This design was run with a modified .lib file in place of the original IHP SG13G2 PDK's. Gate delays, capacitances and power were changed (see the excerpt below), so these are not the results of the original IHP SG13G2. The PDK's .lef, .gds and wire RC files are unchanged.

==> src/rtl/bitwise_logic_unit.sv <==
`default_nettype none
// ============================================================================
// Module      : bitwise_logic_unit
// Description : Registered bitwise logic unit with a valid/ready input side
//               and a 2-entry in-order output buffer.
//               The result is computed when an operation is accepted.
//               It appears on out one cycle later at the earliest.
//
//               op : 000 ~x, 001 x&y, 010 x|y, 011 x^y,
//                    100 ~(x&y), 101 ~(x|y), 110 ~(x^y), 111 x
//
//               Optional build macro BITWISE_LOGIC_UNIT_FLAGS_EN adds the
//               out_zero and out_neg outputs. These are stored per buffer
//               entry and stay aligned with out.
//
// Ports       : clk        - clock, rising edge
//               rst_n      - synchronous active-low reset
//               x, y       - operands (y unused by unary ops)
//               op         - operation select
//               in_valid   - operation present     in_ready  - can accept
//               out        - head result           out_valid - head valid
//               out_ready  - consumer takes head
//               out_zero   - head result == 0      (flags build only)
//               out_neg    - head result MSB       (flags build only)
// Revision    : 1.0 - initial release
// ============================================================================
module bitwise_logic_unit #(
    parameter int WIDTH = 16
) (
    input  logic             clk,
    input  logic             rst_n,
    input  logic [WIDTH-1:0] x,
    input  logic [WIDTH-1:0] y,
    input  logic [2:0]       op,
    input  logic             in_valid,
    output logic             in_ready,
    output logic [WIDTH-1:0] out,
    output logic             out_valid,
    input  logic             out_ready
`ifdef BITWISE_LOGIC_UNIT_FLAGS_EN
    ,
    output logic             out_zero,
    output logic             out_neg
`endif
);

    localparam logic [2:0] c_op_not  = 3'b000;
    localparam logic [2:0] c_op_and  = 3'b001;
    localparam logic [2:0] c_op_or   = 3'b010;
    localparam logic [2:0] c_op_xor  = 3'b011;
    localparam logic [2:0] c_op_nand = 3'b100;
    localparam logic [2:0] c_op_nor  = 3'b101;
    localparam logic [2:0] c_op_xnor = 3'b110;

`ifdef BITWISE_LOGIC_UNIT_FLAGS_EN
    localparam int c_flag_w = 2;
`else
    localparam int c_flag_w = 0;
`endif
    localparam int c_entry_w = WIDTH + c_flag_w;

    // Buffer entry layout: {neg, zero, result} or just {result}.
    logic [c_entry_w-1:0] r_head;
    logic [c_entry_w-1:0] r_tail;
    logic [1:0]           r_count;

    logic [WIDTH-1:0]     w_res;
    logic [c_entry_w-1:0] w_entry;
    logic                 w_accept;
    logic                 w_pop;

    always_comb begin
        w_res = x;
        case (op)
            c_op_not:  w_res = ~x;
            c_op_and:  w_res = x & y;
            c_op_or:   w_res = x | y;
            c_op_xor:  w_res = x ^ y;
            c_op_nand: w_res = ~(x & y);
            c_op_nor:  w_res = ~(x | y);
            c_op_xnor: w_res = ~(x ^ y);
            default:   w_res = x;
        endcase
    end

`ifdef BITWISE_LOGIC_UNIT_FLAGS_EN
    assign w_entry  = {w_res[WIDTH-1], (w_res == '0), w_res};
    assign out_zero = r_head[WIDTH];
    assign out_neg  = r_head[WIDTH+1];
`else
    assign w_entry  = w_res;
`endif

    // Both handshake outputs come straight from registered count, so there
    // is no combinational path from out_ready back to in_ready.
    assign in_ready  = ~r_count[1];
    assign out_valid = |r_count;
    assign out       = r_head[WIDTH-1:0];

    assign w_accept  = in_valid & in_ready;
    assign w_pop     = out_valid & out_ready;

    always_ff @(posedge clk) begin
        if (!rst_n) begin
            r_count <= 2'd0;
            r_head  <= '0;
            r_tail  <= '0;
        end else begin
            case (r_count)
                2'd0: begin
                    if (w_accept) begin
                        r_head  <= w_entry;
                        r_count <= 2'd1;
                    end
                end
                2'd1: begin
                    if (w_accept && w_pop) begin
                        // Head leaves and the new result takes its place.
                        r_head <= w_entry;
                    end else if (w_accept) begin
                        r_tail  <= w_entry;
                        r_count <= 2'd2;
                    end else if (w_pop) begin
                        r_count <= 2'd0;
                    end
                end
                default: begin
                    // Full: no accept is possible, only a pop shifts tail up.
                    if (w_pop) begin
                        r_head  <= r_tail;
                        r_count <= 2'd1;
                    end
                end
            endcase
        end
    end

endmodule
`default_nettype wire

==> config.mk <==
export PLATFORM = ihp-sg13g2
export DESIGN_NAME = bitwise_logic_unit
export DESIGN_NICKNAME = d
export VERILOG_FILES = /design/src/rtl/bitwise_logic_unit.sv
export SDC_FILE = /design/constraint.sdc
export NUM_CORES = 1
export LEC_CHECK = 0
export ABC_CLOCK_PERIOD_IN_PS = 1760
export BUFFER_PORTS_ARGS = -buffer_cell sg13g2_buf_2
export CORE_MARGIN = 20
export CORE_UTILIZATION = 52
export DETAILED_ROUTE_END_ITERATION = 16
export GPL_ROUTABILITY_DRIVEN = 1
export HOLD_SLACK_MARGIN = 0.06
export LIB_FILES = /design/modified/sg13g2_stdcell_typ_1p20V_25C.lib
export PLACE_DENSITY = 0.78
export RECOVER_POWER = 50
export SLEW_MARGIN = 10
export SYNTH_ARGS = -nofsm -noshare
export SYNTH_HDL_FRONTEND = slang
export SYNTH_SLANG_ARGS = --single-unit
==> constraint.sdc <==
create_clock -name clk -period 1.76 [get_ports clk]
set_clock_uncertainty 0.1 [all_clocks]
set_input_delay 0.088 -clock clk [delete_from_list [all_inputs] [get_ports clk]]
set_output_delay 0.088 -clock clk [all_outputs]
set_load 0.01 [all_outputs]
==> ihp-sg13g2_excerpts/config.mk <==
# Excerpt of ihp-sg13g2/config.mk
# A value set with ?= is a default, which the design's own settings replace.
export DONT_USE_CELLS += \
sg13g2_lgcp_1 \
sg13g2_sighold \
sg13g2_slgcp_1 \
sg13g2_dfrbp_2
export IO_PLACER_V ?= Metal2
export IO_PLACER_H ?= Metal3
export MIN_ROUTING_LAYER    ?= Metal2
export MAX_ROUTING_LAYER    ?= Metal5
==> ihp-sg13g2_excerpts/tech.lef <==
# Excerpt of ihp-sg13g2/lef/sg13g2_tech.lef
LAYER Metal2
  TYPE ROUTING ;
  DIRECTION VERTICAL ;
  PITCH 0.48 ;
  WIDTH 0.20 ;
END Metal2
LAYER Metal3
  TYPE ROUTING ;
  DIRECTION HORIZONTAL ;
  PITCH 0.42 ;
  WIDTH 0.20 ;
END Metal3
LAYER Metal4
  TYPE ROUTING ;
  DIRECTION VERTICAL ;
  PITCH 0.48 ;
  WIDTH 0.20 ;
END Metal4
LAYER Metal5
  TYPE ROUTING ;
  DIRECTION HORIZONTAL ;
  PITCH 0.42 ;
  WIDTH 0.20 ;
END Metal5
# Excerpt of ihp-sg13g2/lef/sg13g2_stdcell.lef
SITE CoreSite
  CLASS CORE ;
  SIZE 0.48 BY 3.78 ;
END CoreSite
==> ihp-sg13g2_excerpts/setRC.tcl <==
# Excerpt of ihp-sg13g2/setRC.tcl
# Resistance in kohm and capacitance in pF, per um of wire. Final timing uses extracted values instead.
set_layer_rc -layer Metal2 -resistance 2.53519E-03 -capacitance 1.69121E-04
set_layer_rc -layer Metal3 -resistance 1.54329E-03 -capacitance 1.82832E-04
set_layer_rc -layer Metal4 -resistance 6.31424E-04 -capacitance 1.66454E-04
set_layer_rc -layer Metal5 -resistance 6.84051E-04 -capacitance 8.57431E-05
set_wire_rc -signal -resistance 2.07259E-03 -capacitance 1.73072E-04
set_wire_rc -clock -resistance 2.48603E-03 -capacitance 1.44812E-04
==> ihp-sg13g2_excerpts/modified/cells.lib <==
/* modified .lib: these are not the original PDK's values */
/* Excerpt of the modified library that the flow read. It holds, for a selection of cell families,
   the type with the most instances after synthesis of the first run. It also covers part of the
   worst setup path after synthesis of the first run. Some of that path's arcs have their delay
   table, with only the index points near the path's slews and loads. Of an arc's conditions, only
   those that set its delay on the path are kept. Further tables are examples, with their first few
   index points only. Everything else is left out. */
/* /design/modified/sg13g2_stdcell_typ_1p20V_25C.lib (modified) */
library (sg13g2_stdcell_typ_1p20V_25C) {
  delay_model : table_lookup;
  capacitive_load_unit (1,pf);
  leakage_power_unit : "1pW";
  time_unit : "1ns";
  voltage_unit : "1V";
  nom_voltage : 1.2;
  power_lut_template (POWER_7x7ds1) {
    variable_1 : input_transition_time;
    variable_2 : total_output_net_capacitance;
  }
  lu_table_template (TIMING_DELAY_7x7ds1) {
    variable_1 : input_net_transition;
    variable_2 : total_output_net_capacitance;
  }
  power_lut_template (passive_POWER_7x1ds1) {
    variable_1 : input_transition_time;
  }
  cell (sg13g2_a21oi_1) {
    area : 9.072;
    cell_leakage_power : 184.308;
    pin (Y) {
      direction : "output";
      function : "!((A1*A2)+B1)";
      timing () {
        related_pin : "A1";
        timing_sense : negative_unate;
        timing_type : combinational;
        cell_rise (TIMING_DELAY_7x7ds1) {
          index_1 ("0.0186, 0.0966, 0.174");
          index_2 ("0.001, 0.0234");
          values ( \
            "0.050663, 0.192999", \
            "0.0784596, 0.228055", \
            "0.0936755, 0.257528" \
          );
        }
      }
    }
    pin (A1) {
      direction : "input";
      capacitance : 0.00415921;
    }
    pin (A2) {
      direction : "input";
      capacitance : 0.0042083;
    }
    pin (B1) {
      direction : "input";
      capacitance : 0.00397204;
    }
  }
  cell (sg13g2_and2_1) {
    area : 9.072;
    cell_leakage_power : 125.225;
    pin (X) {
      direction : "output";
      function : "(A*B)";
      timing () {
        related_pin : "A";
        timing_sense : positive_unate;
        timing_type : combinational;
        cell_rise (TIMING_DELAY_7x7ds1) {
          index_1 ("0.0186, 0.0966, 0.174");
          index_2 ("0.001, 0.0234, 0.039");
          values ( \
            "0.104087, 0.212079, 0.280692", \
            "0.154625, 0.264145, 0.332639", \
            "0.187789, 0.298606, 0.367455" \
          );
        }
      }
      internal_power () {
        related_pin : "B";
        rise_power (POWER_7x7ds1) {
          index_1 ("0.0186, 0.0966, 0.174");
          index_2 ("0.001, 0.0234, 0.039");
          values ( \
            "0.0108069, 0.0113635, 0.0113668", \
            "0.010466, 0.0109643, 0.0110975", \
            "0.0104039, 0.0108192, 0.0108673" \
          );
        }
      }
    }
    pin (A) {
      direction : "input";
      capacitance : 0.00269511;
    }
    pin (B) {
      direction : "input";
      capacitance : 0.00268829;
    }
  }
  cell (sg13g2_buf_1) {
    area : 7.2576;
    cell_leakage_power : 99.2853;
    pin (X) {
      direction : "output";
      function : "A";
    }
    pin (A) {
      direction : "input";
      capacitance : 0.00294241;
    }
  }
  cell (sg13g2_buf_4) {
    area : 14.5152;
    pin (X) {
      direction : "output";
      function : "A";
      timing () {
        related_pin : "A";
        timing_sense : positive_unate;
        timing_type : combinational;
        cell_rise (TIMING_DELAY_7x7ds1) {
          index_1 ("0.0186, 0.0966, 0.174");
          index_2 ("0.001, 0.0936");
          values ( \
            "0.114798, 0.237285", \
            "0.18235, 0.306753", \
            "0.230152, 0.358561" \
          );
        }
      }
    }
    pin (A) {
      direction : "input";
      capacitance : 0.00481279;
    }
  }
  cell (sg13g2_dfrbpq_1) {
    area : 48.9888;
    cell_leakage_power : 382.887;
    pin (Q) {
      direction : "output";
      function : "IQ";
      timing () {
        related_pin : "CLK";
        timing_sense : non_unate;
        timing_type : rising_edge;
        cell_fall (TIMING_DELAY_7x7ds1) {
          index_1 ("0.0186, 0.0966");
          index_2 ("0.001, 0.0234");
          values ( \
            "0.226799, 0.307403", \
            "0.282084, 0.362874" \
          );
        }
      }
    }
    pin (CLK) {
      direction : "input";
      capacitance : 0.00329592;
      internal_power () {
        rise_power (passive_POWER_7x1ds1) {
          index_1 ("0.0186, 0.0966, 0.174");
          values ( \
            "0.0117096, 0.0113001, 0.0113281" \
          );
        }
      }
    }
    pin (D) {
      direction : "input";
      capacitance : 0.00168935;
    }
    pin (RESET_B) {
      direction : "input";
      capacitance : 0.00605313;
    }
    ff (IQ,IQN) {
      clear : "RESET_B'";
      clocked_on : "CLK";
      next_state : "D";
    }
  }
  cell (sg13g2_inv_1) {
    area : 5.4432;
    cell_leakage_power : 51.0326;
    pin (Y) {
      direction : "output";
      function : "!(A)";
      timing () {
        related_pin : "A";
        timing_sense : negative_unate;
        timing_type : combinational;
        cell_rise (TIMING_DELAY_7x7ds1) {
          index_1 ("0.0186, 0.0966, 0.174");
          index_2 ("0.001, 0.0234, 0.039");
          values ( \
            "0.0238551, 0.0984804, 0.148639", \
            "0.0462067, 0.14776, 0.199917", \
            "0.0573728, 0.186795, 0.245035" \
          );
        }
      }
    }
    pin (A) {
      direction : "input";
      capacitance : 0.00410045;
    }
  }
  cell (sg13g2_mux2_1) {
    area : 18.144;
    cell_leakage_power : 211.852;
    pin (X) {
      direction : "output";
      function : "(!S*A0)+(S*A1)";
      timing () {
        related_pin : "A0";
        timing_sense : positive_unate;
        timing_type : combinational;
        cell_rise (TIMING_DELAY_7x7ds1) {
          index_1 ("0.0186, 0.0966, 0.174");
          index_2 ("0.001, 0.0234");
          values ( \
            "0.120532, 0.228273", \
            "0.174713, 0.282962", \
            "0.211583, 0.321194" \
          );
        }
      }
    }
    pin (A0) {
      direction : "input";
      capacitance : 0.00308641;
    }
    pin (A1) {
      direction : "input";
      capacitance : 0.00320192;
    }
    pin (S) {
      direction : "input";
      capacitance : 0.00560584;
    }
  }
  cell (sg13g2_nand2b_1) {
    area : 9.072;
    cell_leakage_power : 163.345;
    pin (Y) {
      direction : "output";
      function : "!(!A_N*B)";
    }
    pin (A_N) {
      direction : "input";
      capacitance : 0.00260093;
    }
    pin (B) {
      direction : "input";
      capacitance : 0.00350943;
    }
  }
  cell (sg13g2_nand3b_1) {
    area : 12.7008;
    pin (Y) {
      direction : "output";
      function : "!(!A_N*B*C)";
      timing () {
        related_pin : "A_N";
        timing_sense : positive_unate;
        timing_type : combinational;
        cell_rise (TIMING_DELAY_7x7ds1) {
          index_1 ("0.0186, 0.0966");
          index_2 ("0.001, 0.0234");
          values ( \
            "0.0862054, 0.187615", \
            "0.138705, 0.241108" \
          );
        }
      }
    }
    pin (A_N) {
      direction : "input";
      capacitance : 0.00257817;
    }
    pin (B) {
      direction : "input";
      capacitance : 0.00344878;
    }
    pin (C) {
      direction : "input";
      capacitance : 0.00346821;
    }
  }
  cell (sg13g2_nor2_1) {
    area : 7.2576;
    cell_leakage_power : 105.313;
    pin (Y) {
      direction : "output";
      function : "!(A+B)";
      timing () {
        related_pin : "A";
        timing_sense : negative_unate;
        timing_type : combinational;
        cell_rise (TIMING_DELAY_7x7ds1) {
          index_1 ("0.0186, 0.0966, 0.174");
          index_2 ("0.001, 0.0234, 0.039");
          values ( \
            "0.0494985, 0.204042, 0.309981", \
            "0.0774205, 0.240767, 0.347063", \
            "0.0925922, 0.272811, 0.380463" \
          );
        }
      }
    }
    pin (A) {
      direction : "input";
      capacitance : 0.0040137;
    }
    pin (B) {
      direction : "input";
      capacitance : 0.00385316;
    }
  }
  cell (sg13g2_o21ai_1) {
    area : 9.072;
    cell_leakage_power : 129.173;
    pin (Y) {
      direction : "output";
      function : "!((A1+A2)*B1)";
      timing () {
        related_pin : "A1";
        timing_sense : negative_unate;
        timing_type : combinational;
        cell_fall (TIMING_DELAY_7x7ds1) {
          index_1 ("0.0186, 0.0966, 0.174");
          index_2 ("0.001, 0.0234");
          values ( \
            "0.0671969, 0.205007", \
            "0.106158, 0.256005", \
            "0.130335, 0.299132" \
          );
        }
      }
      timing () {
        related_pin : "B1";
        timing_sense : negative_unate;
        timing_type : combinational;
        when : "(!A1 * A2)";
        cell_rise (TIMING_DELAY_7x7ds1) {
          index_1 ("0.0186, 0.0966");
          index_2 ("0.001, 0.0234");
          values ( \
            "0.0380064, 0.150601", \
            "0.0724884, 0.213521" \
          );
        }
      }
      internal_power () {
        related_pin : "B1";
        rise_power (POWER_7x7ds1) {
          index_1 ("0.0186, 0.0966, 0.174");
          index_2 ("0.001, 0.0234, 0.039");
          values ( \
            "0.00134639, 0.00175468, 0.00174862", \
            "0.00122446, 0.00156704, 0.00159802", \
            "0.00134234, 0.00145203, 0.00156044" \
          );
        }
      }
    }
    pin (A1) {
      direction : "input";
      capacitance : 0.00380985;
    }
    pin (A2) {
      direction : "input";
      capacitance : 0.00377488;
    }
    pin (B1) {
      direction : "input";
      capacitance : 0.00362688;
    }
  }
  cell (sg13g2_or2_1) {
    area : 9.072;
    cell_leakage_power : 110.299;
    pin (X) {
      direction : "output";
      function : "(A+B)";
      timing () {
        related_pin : "A";
        timing_sense : positive_unate;
        timing_type : combinational;
        cell_fall (TIMING_DELAY_7x7ds1) {
          index_1 ("0.0186, 0.0966");
          index_2 ("0.001, 0.0234, 0.039");
          values ( \
            "0.168766, 0.286424, 0.351995", \
            "0.2222, 0.341356, 0.406985" \
          );
        }
      }
    }
    pin (A) {
      direction : "input";
      capacitance : 0.00340687;
    }
    pin (B) {
      direction : "input";
      capacitance : 0.00317003;
    }
  }
  cell (sg13g2_tiehi) {
    area : 7.2576;
    cell_leakage_power : 85.9378;
    pin (L_HI) {
      direction : "output";
      function : "1";
    }
  }
}
Results with the modified .lib:
Use of the excerpt's cells after synthesis of the first run --
Instances and area:
- o21ai_1 | count 51, area of all instances 462.7 um2
- and2_1 | count 46, area of all instances 417.3 um2
- dfrbpq_1 | count 34, area of all instances 1665.6 um2
- a21oi_1 | count 33, area of all instances 299.4 um2
- nand2b_1 | count 32, area of all instances 290.3 um2
- buf_1 | count 19, area of all instances 137.9 um2
- nor2_1 | count 18, area of all instances 130.6 um2
- buf_4 | count 5, area of all instances 72.6 um2
- inv_1 | count 3, area of all instances 16.3 um2
- mux2_1 | count 2, area of all instances 36.3 um2
- nand3b_1 | count 1, area of all instances 12.7 um2
- or2_1 | count 1, area of all instances 9.1 um2
- tiehi | count 1, area of all instances 7.3 um2
- other types (11) | count 126, area of all instances 1426.8 um2
- total | count 372, area of all instances 4984.8 um2

Cell delays on the worst setup path before layout of the first run --
No wires, ideal clock.
Start of the path: path type reg2reg, launch clock arrival 0.0000 ns
Arcs:
- dfrbpq_1 | pins CLK->Q, edges rise->fall, input slew 0.0000 ns, fanout 3, load 0.0105 pF, cell delay 0.2479 ns, output arrival 0.2479 ns
- or2_1 | pins A->X, edges fall->fall, input slew 0.0614 ns, fanout 1, load 0.0035 pF, cell delay 0.2115 ns, output arrival 0.4593 ns
- o21ai_1 | pins B1->Y, edges fall->rise, input slew 0.0544 ns, fanout 1, load 0.0050 pF, cell delay 0.0764 ns, output arrival 0.5357 ns
- buf_4 | pins A->X, edges rise->rise, input slew 0.1310 ns, fanout 8, load 0.0292 pF, cell delay 0.2420 ns, output arrival 0.7777 ns
- nand3b_1 | pins A_N->Y, edges rise->rise, input slew 0.0812 ns, fanout 1, load 0.0050 pF, cell delay 0.1467 ns, output arrival 0.9244 ns
- buf_4 | pins A->X, edges rise->rise, input slew 0.0906 ns, fanout 7, load 0.0348 pF, cell delay 0.2226 ns, output arrival 1.1470 ns
- buf_8 | pins A->X, edges rise->rise, input slew 0.0866 ns, fanout 10, load 0.0392 pF, cell delay 0.1684 ns, output arrival 1.3154 ns
- o21ai_1 | pins A1->Y, edges rise->fall, input slew 0.0578 ns, fanout 1, load 0.0017 pF, cell delay 0.0913 ns, output arrival 1.4067 ns
End of the path: data arrival time 1.4067 ns, data required time 1.4635 ns, setup slack 0.0569 ns

Results with the modified .lib:
==> flow_metrics.tcl, run 1 <==
set metrics [dict create \
    critPathMaxStageDelay_ps 310 \
    taps 0 \
    post-place-ws_ps -90.22 \
    cts_buffer_depth 2 \
    seq_area_frac_synth_pct 33.41 \
    violations "setup timing" \
    fp.dieH_um 137.9 \
    layout_commonest_cell "buf_2" \
    netlist_instances 372 \
    drt-total-wl_mm 10.85 \
    die_area_um2 19020 \
    grt.metal3_usage_pct 12.10 \
    first_pass_iters 4 \
    vias 3039 \
    hp-class "in2reg" \
    numPortBuffers 56 \
    mostFrequentLayoutCells "buf_2, buf_1, o21ai_1, and2_1, tiehi" \
    grt-busiest-layer "Metal2" \
    grt_pass1_wl_mm 17.80 \
    fmax_mhz 564.7 \
    cts_tree "built" \
    fin_nets 544 \
    clk_pin_slew_ps 70 \
    setup_viol_count_final 2 \
    yosysUniqueCellTypes 24 \
    clk_root_buffer_cell "buf_4" \
    critPathKind "reg2reg" \
    grt-ovfl-total 0 \
    slew_headroom_pct 85.74 \
    wl_metal2_mm 5.660 \
    grt_pass1_vias 3076 \
    drtAntennaViolNets 0 \
    drc 0 \
    path_max_fanout 8 \
    pin_count 57 \
    worst_path_most_repeated_cell "o21ai_1" \
    grt_use_total_pct 7.873 \
    dieWidth_um 137.9 \
    worstPathRequired_ps 1860 \
    start_util_pct 54.15 \
    timing.reg2reg.setup_slack_ps -10 \
    insertedDiodeCount 0 \
    fin_hold_ws_ps 86.17 \
    rsz0062_at_grt "yes" \
    drtIter0Drc 209 \
    nFillCells 481 \
    synth.avg_cell_area_um2 13.40 \
    cp.arrival_ps 1870 \
    core_um2 9208 \
    fin_crit_ps 1771 \
    area_growth_pct 26.78 \
    place.gp.congestion 0.5287 \
    drv_cap 0 \
    end_kind "flop" \
    multiInputGateArea_um2 2965 \
    pwr_density_cell_nw_per_um2 324.2 \
    seqCellArea_um2 1669 \
    min_period_over_period_pct 100.6 \
    via_per_inst 5.971 \
    hold_viol 0 \
    status "finished with violations" \
    worstPathCellList "or2_1 > o21ai_1 > buf_4 > buf_8 > nand3_1 > and2_1 > o21ai_1" \
    hpwl_mm 8.720 \
    fin_ws_ps -10.74 \
    cts.sinks 34 \
    crit_slowest_cell "dfrbpq_2" \
    wl_per_cell_um 21.32 \
    ys.flop_type "dfrbpq_1" \
    netlist_area_um2 4986 \
    routed-wl-metal4_um 445 \
    use_metal4_pct 0 \
    cts_made_buffers 9 \
    ir_drop_v 0.003478 \
    drv_fanout 0 \
    cts_max_level 3 \
    grt_max_degree 9 \
    row_count 25 \
    antenna_found_initial 0 \
    slew_viol_final 0 \
    clkLatencyLatePin_ps 410 \
    ys_ff_latch 34 \
    start_kind "flop" \
    worst_slew_pin_slew_ps 357.7 \
    metal3WireLength_mm 4.747 \
    yosysWarnings 1 \
    p_leak_nw 284.7 \
    use_metal2_pct 20.41 \
    drive_above_1_share_pct 17.29 \
]
cells by family after synthesis:
family                 synth area share, %
muxes                               0.7280
other                               0.1456
buffers and inverters                7.061
and+or+nand+nor                      28.06
DFF                                  33.41
AOI/OAI and AO/OA                    30.59
path summary, 6_finish.rpt:
kind / start / to / cells past startpoint
hold reg to reg: r_tail[1] / r_tail[1] / 2
hold / removal: out_ready / out[1] / 4
setup / recovery: r_count[1] / out[6] / 7
setup reg to reg: r_count[1] / out[6] / 7
final cells by class:
cell class / count / area share (%)
tie cells: 34 / 3.904
flip-flops and latches: 34 / 26.41
clock buffers: 15 / 2.928
repair buffers: 122 / 19.60
inverters: 3 / 0.2583
multi-input cells: 301 / 46.90
sequential cells by signal, summed over array words and instances, names as in the netlist:
name	flops
out	16
r_tail	16
r_count	2
layer usage:
layer / share of wire (%) / vias up
Metal3: 44 / 96
Metal2: 52 / 1323
Metal4: 4.1 / 0
Metal1: - / 1620
Metal5: 0 / -
critical path: cells and delay by family, from the launching register on:
kind                   cells  cell delay, ps
AO/OA/AOI/OAI              2             180
flip-flops                 1             310
AND/OR/NAND/NOR            3             510
buffers and inverters      2             470
power by group:
| group | switching [mW] | internal, mW |
|---|---|---|
| clock network | 0.213 | 0.238 |
| logic | 0.236 | 0.185 |
| registers | 0.0175 | 1.16 |
| total | 0.467 | 1.58 |
through the flow:
| stage | util, % | std cells | setup TNS, ps | power, mW | instance area (um2) |
|---|---|---|---|---|---|
| finish | 68.65 | 509 | -10.89 | 2.050 | 6321 |
| global route | 68.65 | 509 | -1879 | 2.124 | 6321 |
| CTS | 68.89 | 509 | -30.27 | 2.058 | 6343 |
| detailed placement | 65.95 | 488 | -825.8 | 1.614 | 6073 |
| global placement | 65.95 | 488 | -786.9 | 1.601 | 6073 |
| floorplan | - | 405 | 0 | 1.459 | 5225 |
cell usage after synthesis, types with 5 or more instances:
cell type	count	area [um2]
a21o_1	15	190.5
nand4_1	16	174.2
buf_1	19	137.9
and2_1	46	417.3
a22oi_1	30	325.5
o21ai_1	51	462.7
buf_4	5	72.58
nor2b_1	17	154.2
buf_2	6	54.43
nand2b_1	32	290.3
dfrbpq_1	34	1666
a221oi_1	17	246.8
nand3_1	17	154.2
nor2_1	18	130.6
a21oi_1	33	299.4
what timing repair did:
action                                 4_1_cts  5_1_grt
setup buffers                                3        0
pin swaps                                   12        1
setup endpoints to repair                   13       16
endpoints found under the hold margin        4        0
gates resized for setup                      5        2
hold buffers                                 3        0
(Power assumes the default switching activity.)
==> inputs of run 2 (changes only) <==
==> constraint.sdc (replaced) <==
create_clock -name clk -period 1.76 [get_ports clk]
set_clock_uncertainty 0.1 [all_clocks]
set_input_delay 0.352 -clock clk [delete_from_list [all_inputs] [get_ports clk]]
set_output_delay 0.352 -clock clk [all_outputs]
set_load 0.01 [all_outputs]
Results with the modified .lib:
==> run 2 against run 1 <==
The flow still finishes with violations (setup timing). Sequential cell count unchanged. Hold slack better by 150 ps. Die area is the same. Via count grew 2.2%. Core utilization is 1.8 points higher. First-iteration DRC count grew 3.8%. Critical path depth unchanged. Sequential power hardly changed. Highest routed layer unchanged.
==> flow_metrics.tcl, run 2 (synthesized netlist as in run 1, its figures left out) <==
set metrics [dict create \
    status "finished with violations" \
    violations "setup timing" \
    min_path_cells 3 \
    taps 0 \
    r2r_cells 7 \
    cts-hold-fix-buffers 0 \
    grt_pass1_vias 3054 \
    first_pass_iters 4 \
    worst_slew_pin_slew_ps 349.9 \
    clkLatencyLatePin_ps 410 \
    hold_viol 0 \
    wl_per_cell_um 21.42 \
    hp-class "in2reg" \
    cts_tree "built" \
    cp.arrival_ps 1940 \
    grt-busiest-layer "Metal2" \
    area_growth_pct 30.13 \
    multiInputGateArea_um2 2961 \
    grt.metal3_usage_pct 12.19 \
    place.gp.congestion 0.5230 \
    hpwl_mm 9.032 \
    die_area_um2 19020 \
    final_cells 517 \
    use_metal4_pct 0 \
    row_count 25 \
    seqCellArea_um2 1667 \
    post-place-ws_ps -316.7 \
    nFillCells 477 \
    slew_viol_final 0 \
    grt_use_total_pct 7.947 \
    critPathKind "reg2reg" \
    p_int_mw 1.598 \
    clockPowerShare_pct 21.8 \
    dp.cells 501 \
    fmax_mhz 540.9 \
    core_um2 9208 \
    rsz0062_at_grt "yes" \
    pwr-share-seq_pct 56.8 \
    drv_cap 0 \
    grt_pass1_wl_mm 17.81 \
    fin_nets 552 \
    layout_commonest_cell "buf_2" \
    pin_count 57 \
    post-route-util_pct 70.46 \
    grt_max_degree 9 \
    antenna_found_initial 0 \
    fin_ws_ps -88.75 \
    drtAntennaViolNets 0 \
    power_mw 2.070 \
    setup_tns_ps -723.8 \
    ir_drop_v 0.002234 \
    insertedDiodeCount 0 \
    cts_made_buffers 9 \
    switchingPower_mw 0.4723 \
    place_area_um2 6291 \
    fp.dieH_um 137.9 \
    slew_headroom_pct 86.05 \
    worstPathRequired_ps 1850 \
    start_util_pct 54.15 \
    numPortBuffers 56 \
    setup_viol_count_final 16 \
    cts.sinks 34 \
    clk_root_buffer_cell "buf_4" \
    path_max_fanout 8 \
    pwr-share-comb_pct 21.4 \
    drive_above_1_share_pct 18.38 \
    via_per_inst 6.008 \
    dieWidth_um 137.9 \
    use_metal2_pct 20.63 \
    drt-total-wl_mm 11.07 \
    drc 0 \
    min_period_over_period_pct 105.0 \
    fin_crit_ps 1849 \
    swShare_pct 22.81 \
    final_cell_area_um2 6488 \
    cts_buffer_depth 2 \
    mostFrequentLayoutCells "buf_2, buf_1, o21ai_1, and2_1, tiehi" \
    fin_hold_ws_ps 234.8 \
    drtIter0Drc 217 \
    grt-ovfl-total 0 \
    drv_fanout 0 \
    pwr_density_cell_nw_per_um2 319.0 \
    vias 3106 \
    clk_pin_slew_ps 70 \
    p_leak_nw 271.6 \
    start_kind "flop" \
    end_kind "flop" \
    cts_max_level 3 \
]
## run 2: worst max-delay path, stage by stage (launching register included)
cell and delay, ps:
dfrbpq_2 310, or2_1 230, o21ai_1 170, buf_8 280, buf_16 160, nand3_1 140
and2_1 160, o21ai_1 80
## run 2: layer usage
| layer | share of wire, % | routed length [um] |
|---|---|---|
| Metal5 | 0 | 0 |
| Metal4 | 3.4 | 374 |
| Metal3 | 44 | 4828 |
| Metal2 | 53 | 5869 |
## run 2: area by class of cell
type,count,area share (%)
clock buffers,15,2.852
multi-input cells,301,45.64
inverters,3,0.2517
tie cells,34,3.803
flip-flops and latches,34,25.70
repair buffers,130,21.76
## run 2: final timing paths
check	startpoint	to	slack (ps)
worst max-delay path	r_count[1]	out[7]	-90
worst min-delay path	x[0]	r_tail[0]	230
worst max register to register	r_count[1]	out[7]	-90
worst min register to register	r_tail[12]	r_tail[12]	450
## run 2: power groups by stage
stage	clock, mW	sequential, mW	combinational [mW]
5_1_grt	0.486	1.18	0.482
6_report	0.451	1.18	0.443
2_1_floorplan	0	1.20	0.258
3_5_place_dp	0	1.20	0.438
3_3_place_gp	0	1.20	0.425
4_1_cts	0.455	1.18	0.445
## run 2: what timing repair did
item / in CTS / in global routing
setup buffers: 1 / 0
endpoints found under the setup margin: 16 / 19
resized for setup: 4 / 1
pin swaps: 12 / 0
endpoints found under the hold margin: 0 / 0
==> inputs of run 3 (changes only) <==
- ABC_CLOCK_PERIOD_IN_PS: 1760 -> 1500
- clock period: 1.76 -> 1.5 ns (I/O delays scaled with it)
Results with the modified .lib:
==> run 3 against run 2 <==
The run still ends with setup timing unresolved. Final cell count rose by 5.2%. Critical path depth did not move. Clock-buffer cell count did not move. Clock power rose by 16%. Fmax fell by 2.7%. Non-clock buffer count rose by 27. Power rose by 19%. Critical path type unchanged. Highest routed layer unchanged.
==> flow_metrics.tcl, run 3 (synthesized netlist as in run 1, its figures left out) <==
set metrics [dict create \
    drive_above_1_share_pct 21.32 \
    grt_pass1_wl_mm 18.49 \
    layout_commonest_cell "buf_2" \
    hpwl_mm 9.139 \
    via_per_inst 5.882 \
    post-place-ws_ps -517.1 \
    rsz0062_at_grt "yes" \
    pwr-share-comb_pct 22.3 \
    grt-ovfl-total 0 \
    final_cell_area_um2 6809 \
    cts-hold-fix-buffers 0 \
    grt_max_degree 9 \
    post-route-util_pct 73.95 \
    vias 3200 \
    min_path_cells 3 \
    worst_slew_pin_slew_ps 348.9 \
    mostFrequentLayoutCells "buf_2, buf_1, o21ai_1, and2_1, tiehi" \
    drtIter0Drc 235 \
    multiInputGateArea_um2 2968 \
    dieWidth_um 137.9 \
    swShare_pct 22.87 \
    pwr_density_cell_nw_per_um2 360.3 \
    hp-class "in2reg" \
    grt_use_total_pct 8.278 \
    drt-total-wl_mm 11.70 \
    fin_hold_ws_ps 184.0 \
    grt_pass1_vias 3097 \
    cts_tree "built" \
    cp.arrival_ps 2000 \
    ir_drop_v 0.001875 \
    numPortBuffers 56 \
    fin_crit_ps 1900 \
    rr_startpoint "r_count[0]" \
    first_pass_iters 4 \
    insertedDiodeCount 0 \
    switchingPower_mw 0.5612 \
    row_count 25 \
    start_kind "flop" \
    clkLatencyLatePin_ps 420 \
    timing.reg2reg.setup_slack_ps -400 \
    clockPowerShare_pct 21.4 \
    final_cells 544 \
    clk_root_buffer_cell "buf_4" \
    r2r_cells 7 \
    whs_endpoint "r_tail[0]" \
    die_area_um2 19020 \
    fin_nets 579 \
    violations "setup timing" \
    start_util_pct 54.15 \
    status "finished with violations" \
    slew_headroom_pct 86.09 \
    end_kind "flop" \
    fin_ws_ps -400.4 \
    drv_fanout 0 \
    p_int_mw 1.892 \
    cts.sinks 34 \
    area_growth_pct 36.57 \
    taps 0 \
    cts_made_buffers 9 \
    cts_max_level 3 \
    fp.dieH_um 137.9 \
    drc 0 \
    core_um2 9208 \
    nFillCells 429 \
    pin_count 57 \
    power_mw 2.453 \
    path_max_fanout 5 \
    place.gp.congestion 0.5173 \
    wl_per_cell_um 21.51 \
    place_area_um2 6347 \
    slew_viol_final 0 \
    p_leak_nw 253.2 \
    pwr-share-seq_pct 56.3 \
    cts_buffer_depth 2 \
    min_period_over_period_pct 126.7 \
    hold_viol 0 \
    setup_viol_count_final 35 \
    setup_tns_ps -8959 \
    seqCellArea_um2 1667 \
    dp.cells 523 \
    critPathKind "reg2reg" \
    drv_cap 0 \
    clk_pin_slew_ps 70 \
    timing.rr.end "out[14]" \
    fmax_mhz 526.2 \
    drtAntennaViolNets 0 \
    worstPathRequired_ps 1600 \
    holdCritStartpoint "x[0]" \
    antenna_found_initial 0 \
]
## run 3: changes by cell type in the layout (fill, tap and decap cells not counted), moves of 2 or more
cell,previous run,this run
buf_4,15,13
buf_1,54,63
buf_16,1,4
buf_2,57,75
## run 3: layer usage
layer	vias to the layer above	share of wire [%]	track usage, %	wire length, um
Metal1	1697	-	-	-
Metal3	98	42	11.97	4945
Metal5	-	0	0	0
Metal4	0	3.9	0	456
Metal2	1405	54	22.46	6298
## run 3: final cells by class
| cell class | instances | area share [%] |
|---|---|---|
| multi-input cells | 301 | 43.59 |
| inverters | 3 | 0.2665 |
| repair buffers | 157 | 25.31 |
| flip-flops and latches | 34 | 24.49 |
| tie cells | 34 | 3.624 |
| clock buffers | 15 | 2.718 |
## run 3: power by group through the flow
stage	combinational, mW	clock (mW)	sequential [mW]
6_report	0.546	0.525	1.38
5_1_grt	0.593	0.573	1.38
4_1_cts	0.525	0.536	1.38
3_5_place_dp	0.515	0	1.41
3_3_place_gp	0.498	0	1.41
2_1_floorplan	0.307	0	1.41
## run 3: critical path: stages, from the launching register on
cell and delay, ps:
dfrbpq_1 330, nor2_2 80, o21ai_1 260, buf_2 310
buf_1 190, nand3_1 160, and2_1 190, o21ai_1 80
## run 3: repair_timing
item,CTS,global route
resized for setup,11,12
endpoints found under the hold margin,0,0
setup buffers,3,5
setup endpoints to repair,34,35
pin swaps,17,4
## run 3: worst max-delay path by stage
stage,start,endpoint,slack (ps),cells after the start
floorplan,r_count[1],out[5],-200,7
global placement,op[2],out[13],-460,8
detailed placement,op[2],out[13],-520,8
CTS,r_count[1],out[5],-340,7
global route,r_count[0],out[5],-610,7
finish,r_count[0],out[14],-400,7
